Note: the PDK is modified. The flow below ran on ASAP7 with modified .lib files, in which the cells' delays, pin capacitances and power were randomly rescaled. The results are therefore not those of the original ASAP7. The other PDK files (.lef, .gds, wire RC) are unchanged.

--- config.mk ---
export PLATFORM = asap7
export DESIGN_NAME = pwm_bank
export DESIGN_NICKNAME = d
export VERILOG_FILES = /design/src/rtl/pwm_bank.sv
export SDC_FILE = /design/constraint.sdc
export NUM_CORES = 1
export LEC_CHECK = 0
export BUFFER_PORTS_ARGS = -buffer_cell BUFx4_ASAP7_75t_R
export CORE_ASPECT_RATIO = 1.2
export CORE_MARGIN = 2
export CORE_UTILIZATION = 35
export CORNER = TC
export DETAILED_ROUTE_END_ITERATION = 12
export PLACE_DENSITY_LB_ADDON = 0.25
export RECOVER_POWER = 100
export SLEW_MARGIN = 0
export SYNTH_ARGS = -nofsm -noshare
export SYNTH_HDL_FRONTEND = slang
export SYNTH_SLANG_ARGS = --single-unit
export TC_NLDM_LIB_FILES = /design/modified/asap7sc7p5t_AO_RVT_TT_nldm_211120.lib /design/modified/asap7sc7p5t_INVBUF_RVT_TT_nldm_220122.lib /design/modified/asap7sc7p5t_OA_RVT_TT_nldm_211120.lib /design/modified/asap7sc7p5t_SIMPLE_RVT_TT_nldm_211120.lib /design/modified/asap7sc7p5t_SEQ_RVT_TT_nldm_220123.lib
--- constraint.sdc ---
# times in ps, capacitances in fF
create_clock -name clk -period 210 [get_ports clk]
set_input_delay 21 -clock clk [delete_from_list [all_inputs] [get_ports clk]]
set_output_delay 21 -clock clk [all_outputs]
set_load 0.5 [all_outputs]
--- src/rtl/pwm_bank.sv ---
// Eight-channel PWM bank sharing one prescaled counter.
// Optional macro PWM_SHADOW_EN: channel fields are latched per period instead of used live.
module pwm_bank #(
   parameter int unsigned CNT_W    = 8,
   parameter int unsigned PRESCALE = 4
) (
   input  logic             clk,
   input  logic             rst,
   input  logic [15:0]      pwm_reg0,
   input  logic [15:0]      pwm_reg1,
   input  logic [15:0]      pwm_reg2,
   input  logic [15:0]      pwm_reg3,
   input  logic [15:0]      pwm_reg4,
   input  logic [15:0]      pwm_reg5,
   input  logic [15:0]      pwm_reg6,
   input  logic [15:0]      pwm_reg7,
   input  logic             sync_clr,
   output logic [7:0]       pwm_out,
   output logic             period_start,
   output logic [CNT_W-1:0] cnt_out
);

   localparam int unsigned PS_W = (PRESCALE > 1) ? $clog2(PRESCALE) : 1;

   logic [15:0]      w_reg [8];
   logic [7:0]       w_en;
   logic [7:0]       w_inv;
   logic [CNT_W-1:0] w_duty [8];

   logic [7:0]       w_cmp_en;
   logic [7:0]       w_cmp_inv;
   logic [CNT_W-1:0] w_cmp_duty [8];

   logic [PS_W-1:0]  r_presc;
   logic [CNT_W-1:0] r_cnt;
   logic             r_period_start;
   logic [7:0]       r_pwm;

   logic             w_tick;
   logic             w_wrap;
   logic             w_unused_bits;

   assign w_reg[0] = pwm_reg0;
   assign w_reg[1] = pwm_reg1;
   assign w_reg[2] = pwm_reg2;
   assign w_reg[3] = pwm_reg3;
   assign w_reg[4] = pwm_reg4;
   assign w_reg[5] = pwm_reg5;
   assign w_reg[6] = pwm_reg6;
   assign w_reg[7] = pwm_reg7;

   // Bits between the duty field and the control bits carry no meaning.
   assign w_unused_bits = ^{pwm_reg0, pwm_reg1, pwm_reg2, pwm_reg3,
                            pwm_reg4, pwm_reg5, pwm_reg6, pwm_reg7};

   always_comb begin
      w_en  = '0;
      w_inv = '0;
      for (int unsigned n = 0; n < 8; n++) begin
         w_en[n]   = w_reg[n][15];
         w_inv[n]  = w_reg[n][14];
         w_duty[n] = w_reg[n][CNT_W-1:0];
      end
   end

   assign w_tick = (r_presc == PS_W'(PRESCALE - 1));
   assign w_wrap = w_tick && (r_cnt == '1);

   always_ff @(posedge clk) begin
      if (rst) begin
         r_presc        <= '0;
         r_cnt          <= '0;
         r_period_start <= 1'b0;
      end else if (sync_clr) begin
         r_presc        <= '0;
         r_cnt          <= '0;
         r_period_start <= 1'b1;
      end else begin
         r_period_start <= w_wrap;
         if (w_tick) begin
            r_presc <= '0;
            r_cnt   <= r_cnt + CNT_W'(1);
         end else begin
            r_presc <= r_presc + PS_W'(1);
         end
      end
   end

`ifdef PWM_SHADOW_EN
   logic             r_first;
   logic [7:0]       r_sh_en;
   logic [7:0]       r_sh_inv;
   logic [CNT_W-1:0] r_sh_duty [8];

   always_ff @(posedge clk) begin
      if (rst) begin
         r_first  <= 1'b1;
         r_sh_en  <= '0;
         r_sh_inv <= '0;
         for (int unsigned n = 0; n < 8; n++) r_sh_duty[n] <= '0;
      end else begin
         r_first <= 1'b0;
         if (r_first || sync_clr || w_wrap) begin
            r_sh_en  <= w_en;
            r_sh_inv <= w_inv;
            for (int unsigned n = 0; n < 8; n++) r_sh_duty[n] <= w_duty[n];
         end
      end
   end

   // Shadows are still zero in the first cycle after reset, so that
   // cycle compares against the live fields it is about to capture.
   always_comb begin
      w_cmp_en  = r_first ? w_en  : r_sh_en;
      w_cmp_inv = r_first ? w_inv : r_sh_inv;
      for (int unsigned n = 0; n < 8; n++)
         w_cmp_duty[n] = r_first ? w_duty[n] : r_sh_duty[n];
   end
`else
   always_comb begin
      w_cmp_en  = w_en;
      w_cmp_inv = w_inv;
      for (int unsigned n = 0; n < 8; n++) w_cmp_duty[n] = w_duty[n];
   end
`endif

   always_ff @(posedge clk) begin
      if (rst) begin
         r_pwm <= '0;
      end else begin
         for (int unsigned n = 0; n < 8; n++)
            r_pwm[n] <= w_cmp_en[n] & ((r_cnt < w_cmp_duty[n]) ^ w_cmp_inv[n]);
      end
   end

   assign pwm_out      = r_pwm;
   assign period_start = r_period_start;
   assign cnt_out      = r_cnt;

endmodule

--- asap7_excerpts/config.mk ---
# Excerpt of asap7/config.mk
# A value set with ?= is a default, which the design's own settings replace.
export DONT_USE_CELLS          = *x1p*_ASAP7* *xp*_ASAP7*
export DONT_USE_CELLS          += SDF* ICG*
export MIN_ROUTING_LAYER       ?= M2
export MIN_CLK_ROUTING_LAYER   ?= M4
export MAX_ROUTING_LAYER       ?= M7
--- asap7_excerpts/tech.lef ---
# Excerpt of asap7/lef/asap7_tech_1x_201209.lef
LAYER M1
  TYPE ROUTING ;
  DIRECTION VERTICAL ;
  PITCH 0.036 ;
  WIDTH 0.018 ;
END M1
LAYER M2
  TYPE ROUTING ;
  DIRECTION HORIZONTAL ;
  WIDTH 0.018 ;
  PITCH 0.045 0.036 ;
END M2
LAYER M3
  TYPE ROUTING ;
  DIRECTION VERTICAL ;
  PITCH 0.036 ;
  WIDTH 0.018 ;
END M3
LAYER M4
  TYPE ROUTING ;
  DIRECTION HORIZONTAL ;
  PITCH 0.048 ;
  WIDTH 0.024 ;
END M4
LAYER M5
  TYPE ROUTING ;
  DIRECTION VERTICAL ;
  PITCH 0.048 ;
  WIDTH 0.024 ;
END M5
LAYER M6
  TYPE ROUTING ;
  DIRECTION HORIZONTAL ;
  PITCH 0.064 ;
  WIDTH 0.032 ;
END M6
LAYER M7
  TYPE ROUTING ;
  DIRECTION VERTICAL ;
  PITCH 0.064 ;
  WIDTH 0.032 ;
  TYPE ROUTING ;
  DIRECTION VERTICAL ;
END M7
# Excerpt of asap7/lef/asap7sc7p5t_28_R_1x_220121a.lef
SITE asap7sc7p5t
  CLASS CORE ;
  SIZE 0.054 BY 0.270 ;
END asap7sc7p5t
--- asap7_excerpts/setRC.tcl ---
# Excerpt of asap7/setRC.tcl
# Resistance in kohm and capacitance in fF, per um of wire. Final timing uses extracted values instead.
set_layer_rc -layer M2 -resistance 4.62311E-02 -capacitance 1.84542E-01
set_layer_rc -layer M3 -resistance 3.63251E-02 -capacitance 1.53955E-01
set_layer_rc -layer M4 -resistance 2.03083E-02 -capacitance 1.89434E-01
set_layer_rc -layer M5 -resistance 1.93005E-02 -capacitance 1.71593E-01
set_layer_rc -layer M6 -resistance 1.18619E-02 -capacitance 1.76146E-01
set_layer_rc -layer M7 -resistance 1.25311E-02 -capacitance 1.47030E-01
set_wire_rc -signal -resistance 3.23151E-02 -capacitance 1.73323E-01
set_wire_rc -clock -resistance 5.13971E-02 -capacitance 1.44549E-01
--- asap7_excerpts/modified/cells.lib ---
/* Modified .lib (not the original ASAP7 values) */
/* Excerpt of the modified library that the flow read. It holds, for a selection of cell families,
   the type with the most instances after synthesis of the first run. It also covers part of the
   worst setup path after layout of the first run. Some of that path's arcs have their delay table,
   with only the index points near the path's slews and loads. Where several tables fit an arc's
   edges, the slowest sets its delay; tables that set no delay on this path are left out. Further
   tables are examples, with their first few index points only. Units and nominal conditions, the
   same in each file, are given once. Everything else is left out. */
/* /design/modified/asap7sc7p5t_AO_RVT_TT_nldm_211120.lib (modified) */
library (asap7sc7p5t_AO_RVT_TT_nldm_211120) {
  delay_model : table_lookup;
  capacitive_load_unit (1,ff);
  leakage_power_unit : "1pW";
  time_unit : "1ps";
  voltage_unit : "1V";
  nom_voltage : 0.7;
  lu_table_template (delay_template_7x7_x1) {
    variable_1 : input_net_transition;
    variable_2 : total_output_net_capacitance;
  }
  cell (AOI211x1_ASAP7_75t_R) {
    area : 0.17496;
    leakage_power () {
      value : 80.882;
    }
    pin (Y) {
      direction : output;
      function : "(!A1 * !B * !C) + (!A2 * !B * !C)";
      max_capacitance : 46.08;
      timing () {
        related_pin : "A1";
        timing_sense : negative_unate;
        timing_type : combinational;
        cell_rise (delay_template_7x7_x1) {
          index_1 ("5, 10");
          index_2 ("0.72, 1.44, 2.88");
          values ( \
            "7.97106, 10.4888, 15.4964", \
            "8.75286, 11.2774, 16.294" \
          );
        }
      }
    }
    pin (A1) {
      direction : input;
      capacitance : 0.681722;
      rise_capacitance : 0.67509;
      fall_capacitance : 0.681722;
    }
    pin (A2) {
      direction : input;
      capacitance : 0.751198;
      rise_capacitance : 0.738097;
      fall_capacitance : 0.751198;
    }
    pin (B) {
      direction : input;
      capacitance : 0.730958;
      rise_capacitance : 0.719579;
      fall_capacitance : 0.730958;
    }
    pin (C) {
      direction : input;
      capacitance : 0.800278;
      rise_capacitance : 0.800278;
      fall_capacitance : 0.799713;
    }
  }
}
/* /design/modified/asap7sc7p5t_INVBUF_RVT_TT_nldm_220122.lib (modified) */
library (asap7sc7p5t_INVBUF_RVT_TT_nldm_211120) {
  lu_table_template (delay_template_7x7_x1) {
    variable_1 : input_net_transition;
    variable_2 : total_output_net_capacitance;
  }
  cell (BUFx2_ASAP7_75t_R) {
    area : 0.0729;
    leakage_power () {
      value : 150.069;
    }
    pin (Y) {
      direction : output;
      function : "A";
      max_capacitance : 92.16;
      timing () {
        related_pin : "A";
        timing_sense : positive_unate;
        timing_type : combinational;
        cell_rise (delay_template_7x7_x1) {
          index_1 ("20, 40");
          index_2 ("2.88, 5.76, 11.52, 23.04");
          values ( \
            "21.6878, 26.8048, 36.5839, 56.0294", \
            "26.384, 31.5545, 41.3754, 60.7709" \
          );
        }
      }
    }
    pin (A) {
      direction : input;
      capacitance : 0.475508;
      rise_capacitance : 0.475508;
      fall_capacitance : 0.475465;
    }
  }
  cell (INVx1_ASAP7_75t_R) {
    area : 0.04374;
    leakage_power () {
      value : 67.5296;
    }
    pin (Y) {
      direction : output;
      function : "!A";
      max_capacitance : 46.08;
      timing () {
        related_pin : "A";
        timing_sense : negative_unate;
        timing_type : combinational;
        cell_rise (delay_template_7x7_x1) {
          index_1 ("5, 10, 20");
          index_2 ("0.72, 1.44, 2.88");
          values ( \
            "4.3515, 6.19999, 9.81256", \
            "5.4806, 7.31802, 10.9071", \
            "7.30372, 9.61922, 13.3337" \
          );
        }
      }
    }
    pin (A) {
      direction : input;
      capacitance : 0.700519;
      rise_capacitance : 0.700519;
      fall_capacitance : 0.700201;
    }
  }
}
/* /design/modified/asap7sc7p5t_OA_RVT_TT_nldm_211120.lib (modified) */
library (asap7sc7p5t_OA_RVT_TT_nldm_211120) {
  lu_table_template (delay_template_7x7_x1) {
    variable_1 : input_net_transition;
    variable_2 : total_output_net_capacitance;
  }
  cell (OA22x2_ASAP7_75t_R) {
    area : 0.1458;
    leakage_power () {
      value : 278.616;
    }
    pin (Y) {
      direction : output;
      function : "(A1 * B1) + (A1 * B2) + (A2 * B1) + (A2 * B2)";
      max_capacitance : 92.16;
      timing () {
        related_pin : "A1";
        timing_sense : positive_unate;
        timing_type : combinational;
        cell_rise (delay_template_7x7_x1) {
          index_1 ("5, 10, 20");
          index_2 ("1.44, 2.88, 5.76");
          values ( \
            "11.9207, 13.9229, 17.3698", \
            "12.7302, 14.726, 18.1752", \
            "14.5562, 16.5468, 19.9897" \
          );
        }
      }
    }
    pin (A1) {
      direction : input;
      capacitance : 0.404954;
      rise_capacitance : 0.400027;
      fall_capacitance : 0.404954;
    }
    pin (A2) {
      direction : input;
      capacitance : 0.433539;
      rise_capacitance : 0.433539;
      fall_capacitance : 0.433105;
    }
    pin (B1) {
      direction : input;
      capacitance : 0.370112;
      rise_capacitance : 0.370053;
      fall_capacitance : 0.370112;
    }
    pin (B2) {
      direction : input;
      capacitance : 0.410448;
      rise_capacitance : 0.410448;
      fall_capacitance : 0.405417;
    }
  }
}
/* /design/modified/asap7sc7p5t_SIMPLE_RVT_TT_nldm_211120.lib (modified) */
library (asap7sc7p5t_SIMPLE_RVT_TT_nldm_211120) {
  lu_table_template (delay_template_7x7_x1) {
    variable_1 : input_net_transition;
    variable_2 : total_output_net_capacitance;
  }
  power_lut_template (power_template_7x7_x1) {
    variable_1 : input_transition_time;
    variable_2 : total_output_net_capacitance;
  }
  cell (AND2x2_ASAP7_75t_R) {
    area : 0.08748;
    leakage_power () {
      value : 122.825;
    }
    pin (Y) {
      direction : output;
      function : "(A * B)";
      max_capacitance : 92.16;
    }
    pin (A) {
      direction : input;
      capacitance : 0.41566;
      rise_capacitance : 0.41566;
      fall_capacitance : 0.404289;
    }
    pin (B) {
      direction : input;
      capacitance : 0.452637;
      rise_capacitance : 0.452381;
      fall_capacitance : 0.452637;
    }
  }
  cell (AND5x1_ASAP7_75t_R) {
    area : 0.11664;
    pin (Y) {
      direction : output;
      function : "(A * B * C * D * E)";
      max_capacitance : 368.64;
      timing () {
        related_pin : "D";
        timing_sense : positive_unate;
        timing_type : combinational;
        cell_fall (delay_template_7x7_x1) {
          index_1 ("10, 20, 40");
          index_2 ("5.76, 11.52, 23.04");
          values ( \
            "30.6957, 45.0202, 73.4642", \
            "33.5055, 47.8345, 76.2797", \
            "38.7122, 53.0439, 81.4834" \
          );
        }
      }
    }
    pin (A) {
      direction : input;
      capacitance : 0.44329;
      rise_capacitance : 0.441647;
      fall_capacitance : 0.44329;
    }
    pin (B) {
      direction : input;
      capacitance : 0.402189;
      rise_capacitance : 0.402189;
      fall_capacitance : 0.393003;
    }
    pin (C) {
      direction : input;
      capacitance : 0.401391;
      rise_capacitance : 0.401391;
      fall_capacitance : 0.391202;
    }
    pin (D) {
      direction : input;
      capacitance : 0.402629;
      rise_capacitance : 0.402629;
      fall_capacitance : 0.39153;
    }
    pin (E) {
      direction : input;
      capacitance : 0.434321;
      rise_capacitance : 0.434321;
      fall_capacitance : 0.422359;
    }
  }
  cell (MAJx2_ASAP7_75t_R) {
    area : 0.13122;
    leakage_power () {
      value : 184.843;
    }
    pin (Y) {
      direction : output;
      function : "(A * B) + (A * C) + (B * C)";
      max_capacitance : 92.16;
      timing () {
        related_pin : "A";
        timing_sense : positive_unate;
        timing_type : combinational;
        cell_rise (delay_template_7x7_x1) {
          index_1 ("5, 10, 20");
          index_2 ("1.44, 2.88");
          values ( \
            "21.3704, 25.1625", \
            "22.8251, 26.6096", \
            "26.015, 29.7847" \
          );
        }
      }
    }
    pin (A) {
      direction : input;
      capacitance : 0.675308;
      rise_capacitance : 0.674897;
      fall_capacitance : 0.675308;
    }
    pin (B) {
      direction : input;
      capacitance : 1.27431;
      rise_capacitance : 1.26421;
      fall_capacitance : 1.27431;
    }
    pin (C) {
      direction : input;
      capacitance : 1.08368;
      rise_capacitance : 1.08368;
      fall_capacitance : 1.08274;
    }
  }
  cell (NAND2x1_ASAP7_75t_R) {
    area : 0.08748;
    leakage_power () {
      value : 89.4108;
    }
    pin (Y) {
      direction : output;
      function : "(!A) + (!B)";
      max_capacitance : 46.08;
      timing () {
        related_pin : "A";
        timing_sense : negative_unate;
        timing_type : combinational;
        cell_rise (delay_template_7x7_x1) {
          index_1 ("5, 10, 20");
          index_2 ("0.72, 1.44, 2.88");
          values ( \
            "5.29232, 6.80406, 9.75263", \
            "6.16717, 7.72854, 10.6673", \
            "8.03286, 9.5648, 12.5399" \
          );
        }
      }
    }
    pin (A) {
      direction : input;
      capacitance : 0.762441;
      rise_capacitance : 0.762441;
      fall_capacitance : 0.734558;
    }
    pin (B) {
      direction : input;
      capacitance : 0.762555;
      rise_capacitance : 0.761409;
      fall_capacitance : 0.762555;
    }
  }
  cell (NOR2x1_ASAP7_75t_R) {
    area : 0.08748;
    leakage_power () {
      value : 130.48;
    }
    pin (Y) {
      direction : output;
      function : "(!A * !B)";
      max_capacitance : 46.08;
      timing () {
        related_pin : "A";
        timing_sense : negative_unate;
        timing_type : combinational;
        cell_rise (delay_template_7x7_x1) {
          index_1 ("5, 10, 20");
          index_2 ("0.72, 1.44, 2.88");
          values ( \
            "6.55228, 8.53302, 12.4351", \
            "7.6138, 9.61018, 13.5326", \
            "9.2992, 11.5207, 15.4641" \
          );
        }
      }
    }
    pin (A) {
      direction : input;
      capacitance : 1.07146;
      rise_capacitance : 1.03121;
      fall_capacitance : 1.07146;
    }
    pin (B) {
      direction : input;
      capacitance : 1.08838;
      rise_capacitance : 1.08838;
      fall_capacitance : 1.08574;
    }
  }
  cell (OR4x1_ASAP7_75t_R) {
    area : 0.10206;
    leakage_power () {
      value : 121.693;
    }
    pin (Y) {
      direction : output;
      function : "(A) + (B) + (C) + (D)";
      max_capacitance : 46.08;
      timing () {
        related_pin : "B";
        timing_sense : positive_unate;
        timing_type : combinational;
        cell_fall (delay_template_7x7_x1) {
          index_1 ("5, 10");
          index_2 ("0.72, 1.44");
          values ( \
            "30.9042, 34.5657", \
            "31.8197, 35.4906" \
          );
        }
      }
      timing () {
        related_pin : "C";
        timing_sense : positive_unate;
        timing_type : combinational;
        cell_fall (delay_template_7x7_x1) {
          index_1 ("5, 10");
          index_2 ("0.72, 1.44");
          values ( \
            "32.3758, 36.0333", \
            "33.3199, 36.9835" \
          );
        }
      }
      internal_power () {
        related_pin : "D";
        rise_power (power_template_7x7_x1) {
          index_1 ("5, 10");
          index_2 ("0.72, 1.44, 2.88");
          values ( \
            "0.0711844, 0.0741132, 0.076664", \
            "0.0689091, 0.071698, 0.0743752" \
          );
        }
      }
    }
    pin (A) {
      direction : input;
      capacitance : 0.631946;
      rise_capacitance : 0.631946;
      fall_capacitance : 0.628048;
    }
    pin (B) {
      direction : input;
      capacitance : 0.584966;
      rise_capacitance : 0.573538;
      fall_capacitance : 0.584966;
    }
    pin (C) {
      direction : input;
      capacitance : 0.580644;
      rise_capacitance : 0.569251;
      fall_capacitance : 0.580644;
    }
    pin (D) {
      direction : input;
      capacitance : 0.601266;
      rise_capacitance : 0.58808;
      fall_capacitance : 0.601266;
    }
  }
  cell (XNOR2x2_ASAP7_75t_R) {
    area : 0.16038;
    leakage_power () {
      value : 243.633;
    }
    pin (Y) {
      direction : output;
      function : "(A * B) + (!A * !B)";
      max_capacitance : 92.16;
      timing () {
        related_pin : "A";
        timing_sense : negative_unate;
        timing_type : combinational;
        when : "!B";
        cell_fall (delay_template_7x7_x1) {
          index_1 ("40, 80, 160");
          index_2 ("1.44, 2.88");
          values ( \
            "25.4882, 27.6243", \
            "29.3379, 31.4659", \
            "34.7287, 36.8628" \
          );
        }
      }
      internal_power () {
        related_pin : "B";
        when : "!A";
        rise_power (power_template_7x7_x1) {
          index_1 ("5, 10, 20");
          index_2 ("1.44, 2.88, 5.76");
          values ( \
            "0.249742, 0.25374, 0.257668", \
            "0.247723, 0.251555, 0.255339", \
            "0.24475, 0.248582, 0.252581" \
          );
        }
      }
    }
    pin (A) {
      direction : input;
      capacitance : 0.758671;
      rise_capacitance : 0.755347;
      fall_capacitance : 0.758671;
    }
    pin (B) {
      direction : input;
      capacitance : 0.733471;
      rise_capacitance : 0.733471;
      fall_capacitance : 0.651901;
    }
  }
}
/* /design/modified/asap7sc7p5t_SEQ_RVT_TT_nldm_220123.lib (modified) */
library (asap7sc7p5t_SEQ_RVT_TT_nldm_220123) {
  lu_table_template (delay_template_7x7) {
    variable_1 : input_net_transition;
    variable_2 : total_output_net_capacitance;
  }
  power_lut_template (passive_power_template_7x1) {
    variable_1 : input_transition_time;
  }
  cell (DFFHQNx1_ASAP7_75t_R) {
    area : 0.2916;
    leakage_power () {
      value : 234.332;
    }
    pin (QN) {
      direction : output;
      function : "IQN";
      max_capacitance : 46.08;
      timing () {
        related_pin : "CLK";
        timing_sense : non_unate;
        timing_type : rising_edge;
        cell_rise (delay_template_7x7) {
          index_1 ("20, 40");
          index_2 ("1.44, 2.88, 5.76, 11.52");
          values ( \
            "29.5097, 33.637, 40.5566, 52.8466", \
            "32.3192, 36.4496, 43.3669, 55.6639" \
          );
        }
      }
    }
    pin (CLK) {
      direction : input;
      capacitance : 0.394031;
      rise_capacitance : 0.393808;
      fall_capacitance : 0.394031;
      internal_power () {
        when : "(!D * !QN)";
        fall_power (passive_power_template_7x1) {
          index_1 ("5, 10, 20");
          values ( \
            "0.355779, 0.353651, 0.349994" \
          );
        }
      }
    }
    pin (D) {
      direction : input;
      capacitance : 0.463822;
      rise_capacitance : 0.463822;
      fall_capacitance : 0.461236;
    }
    ff (IQN,IQNN) {
      clocked_on : "CLK";
      next_state : "!D";
    }
  }
}
Results with the modified .lib:
# --- Word level (Yosys, flattened, before mapping) ---
# Index checks and enable logic that the tools add are counted.
op_classes:
  bitwise_logic: 16
  eq_ne: 2
  magnitude_cmp: 8
  mux: 1
  reduce_logical: 3
  addsub: 2
ops:
  columns: ["op", "n"]
  rows:
  - ["$lt A8 B8 Y1", 8]
  - ["$add A8 B1 Y8 const B", 1]
  - ["$and A1 B1 Y1", 8]
  - ["$eq A8 B8 Y1 const B", 1]
  - ["$xor A1 B1 Y1", 8]
  - ["$reduce_or A3 Y1", 1]
  - ["$add A2 B1 Y2 const B", 1]
  - ["$eq A2 B2 Y1 const B", 1]
  - ["$reduce_or A2 Y1", 1]
  - ["$logic_and A1 B1 Y1", 1]
  - ["$mux W1", 1]
word_totals:
  wordCells: 36
  register_bits: 19
  in_bits: 131
  out_inout_bits: 17

# --- Logic depth before layout (Yosys ltp) ---
# Gate-level depths: netlist of the first run.
logic_depth:
  word_depth: 3
  ltp_mapped: 6
  ltp_nobuf: 4

# --- Worst setup path after synthesis of the first run ---
# Ideal clock, no wire load.
synth_timing:
  kind: "reg-to-reg"
  from: "register r_cnt[2], in the netlist cnt_out[2]"
  to: "register r_period_start, in the netlist period_start"
  stages_incl_launch_ff: 7
  required_ps: 204.0
  synth_period_minus_slack_ps: 187.5
  setup_ps: 6.0
  arrival_time_ps: 181.4
  path_slack_ps: 22.5
  n_path_buf: 2
  cell_sequence: "DFFHQNx1 > BUFx6f > OR5x1 > OR5x1 > NOR2x1 > OA21x2 > BUFx3"
synth_between:
  elab_chain_len: 3
synth_rtl:
  columns: ["element", "line_no", "text"]
  rows:
  - ["from (decl)", "35", "logic [CNT_W-1:0] r_cnt;"]
  - ["from (signal assigned)", "82", "r_cnt <= r_cnt + CNT_W'(1);"]
  - ["$eq A8 B8 Y1", "67", "assign w_wrap = w_tick && (r_cnt == '1);"]
  - ["$logic_and A1 B1 Y1", "67", null]
  - ["$mux W1", "74", "end else if (sync_clr) begin"]
  - ["to (signal assigned)", "79", "r_period_start <= w_wrap;"]
  - ["to (decl)", "36", "logic r_period_start;"]
# Every way passes these cells.
# A chain may end at the register's enable or synchronous reset.

# --- Final worst setup path of the first run ---
layout_timing:
  from: "register r_cnt[3], in the netlist cnt_out[3]"
  to: "register r_pwm[5], in the netlist pwm_out[5]"
layout_between:
  elab_chain_len: 3
layout_rtl:
  columns: ["element", "line_no", "text"]
  rows:
  - ["$lt A8 B8 Y1", "132", "r_pwm[n] <= w_cmp_en[n] & ((r_cnt < w_cmp_duty[n]) ^ w_cmp_inv[n]);"]
  - ["$xor A1 B1 Y1", "132", null]
  - ["$and A1 B1 Y1", "132", null]
  - ["to (signal, indexed assignment)", "132", null]
  - ["to (decl)", "37", "logic [7:0] r_pwm;"]
# Every way passes these cells.

# --- The excerpt's cells in the synthesized netlist of the first run ---
synth_cell_usage:
  columns: ["cell", "n", "total_area_um2"]
  rows:
  - ["XNOR2x2", 40, 6.415]
  - ["INVx1", 34, 1.487]
  - ["OR4x1", 25, 2.552]
  - ["DFFHQNx1", 19, 5.540]
  - ["AND2x2", 19, 1.662]
  - ["MAJx2", 16, 2.100]
  - ["BUFx2", 12, 0.875]
  - ["NOR2x1", 10, 0.875]
  - ["AOI211x1", 8, 1.400]
  - ["OA22x2", 8, 1.166]
  - ["AND5x1", 8, 0.933]
  - ["NAND2x1", 6, 0.525]
  - ["types not in the excerpt (13)", 87, 8.748]
  - ["total", 292, 34.278]

# --- Worst setup path after layout of the first run, arc by arc ---
# Extracted parasitics: loads include the wires, and delays are computed at the effective capacitance, not at the whole load.
layout_path_start:
  kind: "reg-to-reg"
  launch_clk_at_ps: 38.6
layout_path_arcs:
  columns: ["cell", "arc", "edges", "wire_delay_in_ps", "input_slew_ps", "output_load_fF", "cell_delay_ps", "out_arrival_ps"]
  rows:
  - ["DFFHQNx1", "CLK to QN", "rise to rise", 0.0, 29.4, 5.57, 41.2, 79.8]
  - ["BUFx2", "A to Y", "rise to rise", 0.2, 31.7, 9.49, 34.5, 114.6]
  - ["XNOR2x2", "A to Y", "rise to fall", 3.3, 42.5, 0.66, 24.6, 142.4]
  - ["OR4x1", "C to Y", "fall to fall", 0.0, 5.6, 1.40, 35.9, 178.4]
  - ["AND5x1", "D to Y", "fall to fall", 0.1, 17.1, 0.73, 20.2, 198.7]
  - ["OR4x1", "B to Y", "fall to fall", 0.1, 7.0, 0.55, 30.4, 229.1]
layout_capture:
  arrival_time_ps: 229.2
  required_ps: 249.6
  path_slack_ps: 20.4

Results with the modified .lib:
==> metrics.txt, run 1 <==
run status completed; largest net degree at the start of global routing 29; clock tree sinks 19; antenna diode count 0; DR vias 2964; CTS clk-pin slew, worst paths 31 ps; crit path buf inv count 1; final setup fails 0; DR iter-0 viols 31; Post-Route WL 933 um; Die Area 193 sq um; Post-Route Skew 3.43 ps; GP Congestion 0.541; vias in the first global route 2946; Placeable Area 94.4 sq um; clock buffer count from CTS 3; crit-path max cell delay 41 ps; Synth Cell Area 34.3 sq um; Remaining Overflow, GRT 0; CTS root buf BUFx2; IO Count 148; Seq/Total Area, Yosys 16.2%; Avg Cell Area, Syn 0.117 sq um; Initial Util 36.3%; Pleak 47.8 nW; crit-path cells BUFx2 -> XNOR2x2 -> OR4x1 -> AND5x1 -> OR4x1; worst min path class in -> reg; IO Port Bufs 99; nets@finish 518; Worst R2R Path Depth 5; most frequent cells in the layout 99 x BUFx4, 40 x XNOR2x2, 34 x INVx1; max cap viols 0; critical path class reg -> reg; Area Overhead vs Synth 35.3%; Clock Tree Buf Depth 2; worst vdd ir 1290 uV; All-Layer GR Usage 5.68%; Worst EP required 250 ps; Post-Syn Nets 423; CP Data Arrival Time 229 ps; fraction of layout cells with a size suffix above 1 57.8%; Worst Hold Path Cells 3; CTS tree built; RSZ-0062 raised after global routing false; post-synthesis register bit count 19; DPL Wire Length 786 um; CP most frequent cell OR4x1; Critical Path Source Type register; Power Dens Cells 4570 mW/mm^2; Final period util 90.3%; Clock Latency Late Sink 40 ps; Tot Pwr 0.212 mW; Wirelength per Cell 2.01 um; Die Wd 13.0 um; Worst path depth 5; min Tclk post-route 190 ps; first-pass GRT wire length 1410 um; drt pass-1 iters 4; FMAX 5270 MHz; Die Y 14.8 um; Mapped Cells 292; post-synth top area share 18.7%; Worst Tran Pin Value 82.1 ps; Yosys top cell by area XNOR2x2; yosys warns 1; most common cell after layout, fill and taps aside BUFx4; crit path max-delay cell type DFFHQNx1; fin. max-slew vios 0; Setup Fix Bufs, Post-CTS 0; Final Hold Fails 0; CP endpoint kind register; post-route ant nets 0; H-tree depth 1; cell family with the largest share of critical-path delay simple AND/OR/NAND/NOR gates; setup TNS 0 ps; row count 39; Rel. slew slack 74.3%; Vias/cell 6.39; ranking of synthesized cells by area XNOR2x2 19%, DFFHQNx1 16%, OR4x1 7.4%; post-route DRC violation count 0; worst-path maximum fanout 11; Synth cell types 25
-- cells by family (layout without fill, tap and decap cells) --
group / count (synthesis) / after routing / synth area share [%]
AOI/OAI and AO/OA: 34 / 34 / 13.6
xor gates and xnor gates: 42 / 42 / 19.7
adders and majority gates: 16 / 16 / 6.13
buffers and inverters: 52 / 146 / 8.59
DFF: 19 / 19 / 16.2
and+or+nand+nor: 129 / 129 / 35.9
-- power by group --
group / internal (mW) / total (mW) / switching, mW
Sequential: 0.0685 / 0.0703 / 0.00178
Clock: 0.0247 / 0.0602 / 0.0356
Combinational: 0.0486 / 0.0816 / 0.0330
-- state kept, by name, indices dropped and copies added, names as in the netlist --
register,count
r_presc,2
pwm_out,8
period_start,1
cnt_out,8
-- cells in the mapped netlist --
master	count
XNOR2x2	40
INVx1	34
OR4x1	25
AND2x2	19
DFFHQNx1	19
OR2x2	18
MAJx2	16
AND3x1	15
BUFx2	12
NOR2x1	10
OR3x1	10
OR5x1	10
AND4x1	8
AND5x1	8
AOI211x1	8
AOI21x1	8
OA211x2	8
OA22x2	8
NAND2x1	6
BUFx3	5
BUFx6f	1
OA21x2	1
OAI21x1	1
XNOR2x1	1
XOR2x2	1
-- worst register-to-register path: stages, from the launching register on --
cell and delay [ps]:
DFFHQNx1 41, BUFx2 35, XNOR2x2 28, OR4x1 36, AND5x1 20, OR4x1 30
-- per-layer routing --
| layer | routed length [um] | share of wire (%) | GRT usage [%] | vias to the layer above |
|---|---|---|---|---|
| M1 | - | - | - | 1228 |
| M6 | 0 | 0 | 0 | 0 |
| M2 | 337 | 36 | 11.4 | 1523 |
| M5 | 111 | 12 | 4.57 | 0 |
| M3 | 402 | 43 | 10.3 | 149 |
| M7 | 0 | 0 | 0 | - |
| M4 | 82 | 8.8 | 1.77 | 64 |
-- worst paths after layout --
path,to,start,slack (ps)
max,pwm_out[5],cnt_out[3],20
min,period_start,sync_clr,17
max reg2reg,pwm_out[5],cnt_out[3],20
min reg2reg,cnt_out[0],r_presc[1],38
-- through the flow --
step                utilization, %  setup WS (ps)  instances  cell area (sq um)  hold WS [ps]
finish                        49.1           20.4        464               46.4          17.2
global route                  49.1           14.2        464               46.4          14.7
CTS                           49.2           26.0        463               46.4          1.81
detailed placement            48.7           29.5        459               46.0          39.1
global placement              48.7           30.8        459               46.0          38.6
floorplan                        -           22.5        292               34.3          37.2
-- timing repair --
item                      4_1_cts  5_1_grt
gates resized for setup         0        0
hold endpoints to repair        0        1
hold buffers                    0        1
-- final cells by class --
cell class,instances,area [sq um]
sequential,19,5.54
fill,513,48.0
timing repair buffer,108,10.9
inverter,34,1.49
tap,78,2.27
multi-input combinational,221,25.8
clock buffer,4,0.423
No activity file was read; power rests on OpenSTA's default activity.
==> inputs of run 2 (changes only) <==
--- a/config.mk
+++ b/config.mk
@@ -6,9 +6,11 @@
 export NUM_CORES = 1
 export LEC_CHECK = 0
 export BUFFER_PORTS_ARGS = -buffer_cell BUFx4_ASAP7_75t_R
+export CELL_PAD_IN_SITES_DETAIL_PLACEMENT = 1
+export CELL_PAD_IN_SITES_GLOBAL_PLACEMENT = 2
 export CORE_ASPECT_RATIO = 1.2
 export CORE_MARGIN = 2
-export CORE_UTILIZATION = 35
+export CORE_UTILIZATION = 26
 export CORNER = TC
 export DETAILED_ROUTE_END_ITERATION = 12
 export PLACE_DENSITY_LB_ADDON = 0.25
==> constraint.sdc (replaced) <==
# times in ps, capacitances in fF
create_clock -name clk -period 215 [get_ports clk]
set_input_delay 21.5 -clock clk [delete_from_list [all_inputs] [get_ports clk]]
set_output_delay 21.5 -clock clk [all_outputs]
set_load 0.5 [all_outputs]
Results with the modified .lib:
==> run 2 against run 1 <==
  * Setup slack better by 6.4 ps
  * First-iteration DRC count decreased by 3.2%
  * Highest routed layer unchanged
  * Sequential share of layout area shrank 0.075 points
  * Clock-buffer cell count did not move
  * Non-clock buffer count unchanged
  * Largest cell class unchanged
  * Critical path type unchanged
  * Clock power shrank 10%
  * Final cell count up 2.6%
  * Sequential power is 2% lower
  * Cell area rose by 0.63%
==> metrics.txt, run 2 (synthesized netlist as in run 1, its figures left out) <==
Clock Latency Late Sink 43 ps (+4 ps); clock buffer count from CTS 3 (unchanged); # resized after CTS 0 (unchanged); Worst Tran Pin Value 81.7 ps (-0.406 ps); IO Count 148 (unchanged); DR vias 3006 (+1.4%); CP most frequent cell OR4x1; DPL Wire Length 875 um (+11%); Worst EP required 256 ps (+6 ps); min Tclk post-route 188 ps (-1.39 ps); Die Wd 14.5 um (+11%); nets@finish 518 (unchanged); worst slack, placed 32.1 ps (+2.58 ps); row count 45 (+15%); IO Port Bufs 99 (unchanged); Die Area 240 sq um (+24%); fillers 812 (+58%); worst-path maximum fanout 18 (+7); CP endpoint kind register; setup TNS 0 ps (unchanged); Vias/cell 6.32 (-1.1%); Pleak 47.6 nW (-0.36%); most frequent cells in the layout 102 x BUFx4, 40 x XNOR2x2, 34 x INVx1; Final Hold Fails 0 (unchanged); clock tree sinks 19 (unchanged); PnR worst setup slack 26.8 ps (+6.39 ps); run status completed; CTS clk-pin slew, worst paths 19 ps (-12 ps); All-Layer GR Usage 5.18% (-0.50 points); drt pass-1 iters 3 (-1); Remaining Overflow, GRT 0 (unchanged); GP Congestion 0.524 (-3.1%); antenna diode count 0 (unchanged); H-tree depth 1 (unchanged); max cap viols 0 (unchanged); final setup fails 0 (unchanged); fraction of layout cells with a size suffix above 1 57.8% (unchanged); Tot Pwr 0.203 mW (-4.1%); first-pass GRT wire length 1590 um (+13%); worst min path class in -> reg; Clock Tree Buf Depth 2 (unchanged); post-route ant nets 0 (unchanged); critical path class reg -> reg; dpl cells 471 (+2.6%); crit path max-delay cell type BUFx2; Wirelength per Cell 2.22 um (+10%); Final period util 87.5% (-2.7 points); Post-Route Skew 1.82 ps (-1.61 ps); largest net degree at the start of global routing 22 (-24%); Area Overhead vs Synth 36.2%; CTS tree built; crit-path cells BUFx2 -> XNOR2x2 -> OR4x1 -> AND5x1 -> OR4x1; crit-path max cell delay 40 ps (-2 ps); DR iter-0 viols 30 (-3.2%); FMAX 5310 MHz (+0.74%); Post-Route WL 1060 um (+13%); hold slack 15.7 ps (-1.45 ps); vias in the first global route 3134 (+6.4%); Power Dens Cells 4360 mW/mm^2 (-4.7%); post-route DRC violation count 0 (unchanged); CP Data Arrival Time 229 ps (about the same); Critical Path Source Type register; most common cell after layout, fill and taps aside BUFx4; worst vdd ir 1500 uV (+17%); Post-Layout Cell Count 476 (+2.6%); CTS root buf BUFx4; Placeable Area 127 sq um (+34%); Initial Util 27.1% (-9.2 points); Setup Fix Bufs, Post-CTS 0 (unchanged); fin. max-slew vios 0 (unchanged); Die Y 16.6 um (+12%); RSZ-0062 raised after global routing false; Rel. slew slack 74.5% (+0.13 points)
==> run 2: cell count changes in the layout (fill, tap and decap cells not counted) <==
cell | previous run | this run
BUFx4 | 99 | 102
BUFx10 | 1 | 0
BUFx3 | 2 | 1
BUFx2 | 9 | 8
==> run 2: final timing paths <==
path | depth (start not counted) | startpoint | endpoint | slack [ps]
max | 5 | cnt_out[2] | pwm_out[6] | 27
min | 3 | sync_clr | period_start | 16
min reg2reg | 2 | r_presc[1] | cnt_out[0] | 39
max reg2reg | 5 | cnt_out[2] | pwm_out[6] | 27
==> run 2: area by class of cell <==
cell class | count | area (sq um) | area share, %
repair buffers | 108 | 10.8 | 23.2
inverters | 34 | 1.49 | 3.19
well taps | 90 | 2.62 | 5.62
flip-flops and latches | 19 | 5.54 | 11.9
multi-input cells | 221 | 25.8 | 55.3
clock buffers | 4 | 0.379 | 0.812
==> run 2: stage by stage <==
| step | utilization (%) | cell area, sq um |
|---|---|---|
| after floorplan | - | 34.3 |
| after global placement | 36.6 | 46.4 |
| after detailed placement | 36.6 | 46.4 |
| after CTS | 36.9 | 46.7 |
| after global routing | 36.9 | 46.7 |
| final | 36.9 | 46.7 |
==> run 2: timing repair <==
action                                  CTS  global route
endpoints found under the setup margin    0             0
hold buffers                              0             1
endpoints found under the hold margin     0             1
==> run 2: critical path, delay by kind of cell, from the launching register on <==
kind / cells / cell delay, ps
buffers and inverters: 1 / 40
xor gates and xnor gates: 1 / 26
and+or+nand+nor: 3 / 89
DFF: 1 / 29
==> run 2: power by group <==
| part | internal (mW) | total (mW) | switching (mW) |
|---|---|---|---|
| combinational | 0.0475 | 0.0804 | 0.0329 |
| sequential | 0.0673 | 0.0690 | 0.00175 |
| clock | 0.0213 | 0.0540 | 0.0327 |
==> run 2: layer usage <==
| metal | vias up | global-route usage (%) | wire length, um |
|---|---|---|---|
| M1 | 1228 | - | - |
| M2 | 1560 | 10.1 | 391 |
| M3 | 141 | 9.80 | 463 |
| M4 | 77 | 1.94 | 84 |
| M5 | 0 | 3.64 | 115 |
| M6 | 0 | 0 | 0 |
| M7 | - | 0 | 0 |
==> inputs of run 3 (changes only) <==
--- a/config.mk
+++ b/config.mk
@@ -8,7 +8,7 @@
 export BUFFER_PORTS_ARGS = -buffer_cell BUFx4_ASAP7_75t_R
 export CELL_PAD_IN_SITES_DETAIL_PLACEMENT = 1
 export CELL_PAD_IN_SITES_GLOBAL_PLACEMENT = 2
-export CORE_ASPECT_RATIO = 1.2
+export CORE_ASPECT_RATIO = 2
 export CORE_MARGIN = 2
 export CORE_UTILIZATION = 26
 export CORNER = TC
Results with the modified .lib:
==> run 3 against run 2 <==
  * Die area is 2.2% higher
  * Fmax is 2.2% lower
  * Wire length is 2.3% higher
  * Final cell count is 5.7% higher
  * Setup slack worse by 4.2 ps
  * Combinational power hardly changed
  * Non-clock buffer count is 1 lower
  * Clock power is 21% higher
  * Sequential power hardly changed
  * Largest power group unchanged
  * Critical endpoint is now pwm_out[2]
==> metrics.txt, run 3 (synthesized netlist as in run 1, its figures left out) <==
clock buffer count from CTS 3 (unchanged); CP endpoint kind register; run status completed; Critical Path Source Type register; most used routing layer M3; RSZ-0062 raised after global routing false; grt M3 use 10.8% (+1.0 points); fraction of layout cells with a size suffix above 1 57.7% (-0.11 points); M4 GRT Util 1.64% (-0.30 points); Rel. slew slack 75.5% (+1.1 points); FMAX 5200 MHz (-2.2%); final setup fails 0 (unchanged); Post-Route Skew 1.70 ps (-0.120 ps); Clock Latency Late Sink 44 ps (about the same); post-route ant nets 0 (unchanged); CTS root buf BUFx4; Power Dens Cells 4530 mW/mm^2 (+3.9%); largest net degree at the start of global routing 22 (unchanged); nets@finish 517 (-0.19%); most common cell after layout, fill and taps aside BUFx4; Initial Util 26.7% (-0.33 points); crit-path cells BUFx2 -> XNOR2x2 -> OR4x1 -> AND5x1 -> OR4x1; All-Layer GR Usage 5.24% (+0.058 points); Setup Fix Bufs, Post-CTS 0 (unchanged); Final Hold Fails 0 (unchanged); Post-Layout Cell Count 503 (+5.7%); Die Area 245 sq um (+2.2%); critical path class reg -> reg; crit path max-delay cell type OR4x1; CTS clk-pin slew, worst paths 19 ps (about the same); IO Count 148 (unchanged); Post-Route WL 1080 um (+2.3%); drt pass-1 iters 5 (+2); Post-CTS Hold Buffers 0 (unchanged); post-route DRC violation count 0 (unchanged); DR iter-0 viols 57 (+90%); Design Area, Final 47.5 sq um (+1.7%); Worst Tran Pin Value 78.3 ps (-3.41 ps); Placeable Area 128 sq um (+1.2%); DR vias 2989 (-0.57%); CTS tree built; H-tree depth 1 (unchanged); fillers 839 (+3.3%); most frequent cells in the layout 101 x BUFx4, 40 x XNOR2x2, 34 x INVx1; first-pass GRT wire length 1610 um (+0.94%); Remaining Overflow, GRT 0 (unchanged); IO Port Bufs 99 (unchanged); row count 59 (+31%); Final period util 89.5% (+1.9 points); Die Wd 12.1 um (-16%); max cap viols 0 (unchanged); Area Overhead vs Synth 38.5%; Vias/cell 5.94 (-5.9%); Die Y 20.2 um (+22%); worst vdd ir 1700 uV (+13%); fin. max-slew vios 0 (unchanged); Wirelength per Cell 2.15 um (-3.2%); Tot Pwr 0.215 mW (+5.7%); antenna diode count 0 (unchanged); Clock Tree Buf Depth 2 (unchanged); dpl cells 499 (+5.9%); worst min path class in -> reg; WL M2 341 um (-13%); clock tree sinks 19 (unchanged); Placed Area 47.1 sq um (+1.5%); Worst EP required 256 ps (about the same); CP most frequent cell OR4x1; Pleak 47.5 nW (-0.21%); DPL Wire Length 942 um (+7.7%); grt M2 use 8.31% (-1.7 points); setup TNS 0 ps (unchanged); min Tclk post-route 192 ps (+4.18 ps); vias in the first global route 3189 (+1.8%); # resized after CTS 0 (unchanged); Util after Layout 37.0% (+0.17 points); GP Congestion 0.536 (+2.1%); M3 WL 515 um (+11%); DR WL M4 56 um (-33%); worst-path maximum fanout 18 (unchanged); CP Data Arrival Time 234 ps (+4 ps); crit-path max cell delay 40 ps (about the same)
[run 3: report_power, final]
part | switching (mW) | internal [mW]
registers | 0.00175 | 0.0673
logic | 0.0332 | 0.0472
clock network | 0.0338 | 0.0318
[run 3: critical path: cells and delay by family (launching register included)]
kind | cells | cell delay, ps
buffers and inverters | 1 | 38
AND/OR/NAND/NOR | 3 | 93
XOR/XNOR | 1 | 26
flip-flops | 1 | 29
[run 3: stage by stage]
| step | setup WS, ps | hold slack, ps |
|---|---|---|
| floorplan | 27.5 | 37.2 |
| CTS | 27.9 | 1.57 |
| global route | 13.6 | 0.955 |
| global placement | 34.2 | 39.4 |
| finish | 22.6 | 2.48 |
| detailed placement | 32.8 | 39.3 |
[run 3: path summary, 6_finish.rpt]
| check | slack [ps] | startpoint | to | cells after the start |
|---|---|---|---|---|
| setup / recovery | 23 | cnt_out[2] | pwm_out[2] | 5 |
| hold / removal | 2 | sync_clr | period_start | 2 |
| setup reg to reg | 23 | cnt_out[2] | pwm_out[2] | 5 |
| hold reg to reg | 40 | r_presc[1] | cnt_out[0] | 2 |
[run 3: cell type report]
class	instances	area, sq um	area share (%)
clock buffer	4	0.510	1.08
multi-input combinational	221	25.8	54.3
sequential	19	5.54	11.7
tap	118	3.44	7.25
inverter	34	1.49	3.13
timing repair buffer	107	10.7	22.5
[run 3: layer usage]
| layer | vias up | part of all wire, % |
|---|---|---|
| M4 | 74 | 5.2 |
| M5 | 2 | 15 |
| M3 | 132 | 48 |
| M1 | 1228 | - |
| M7 | - | 0 |
| M2 | 1553 | 32 |
| M6 | 0 | 0 |
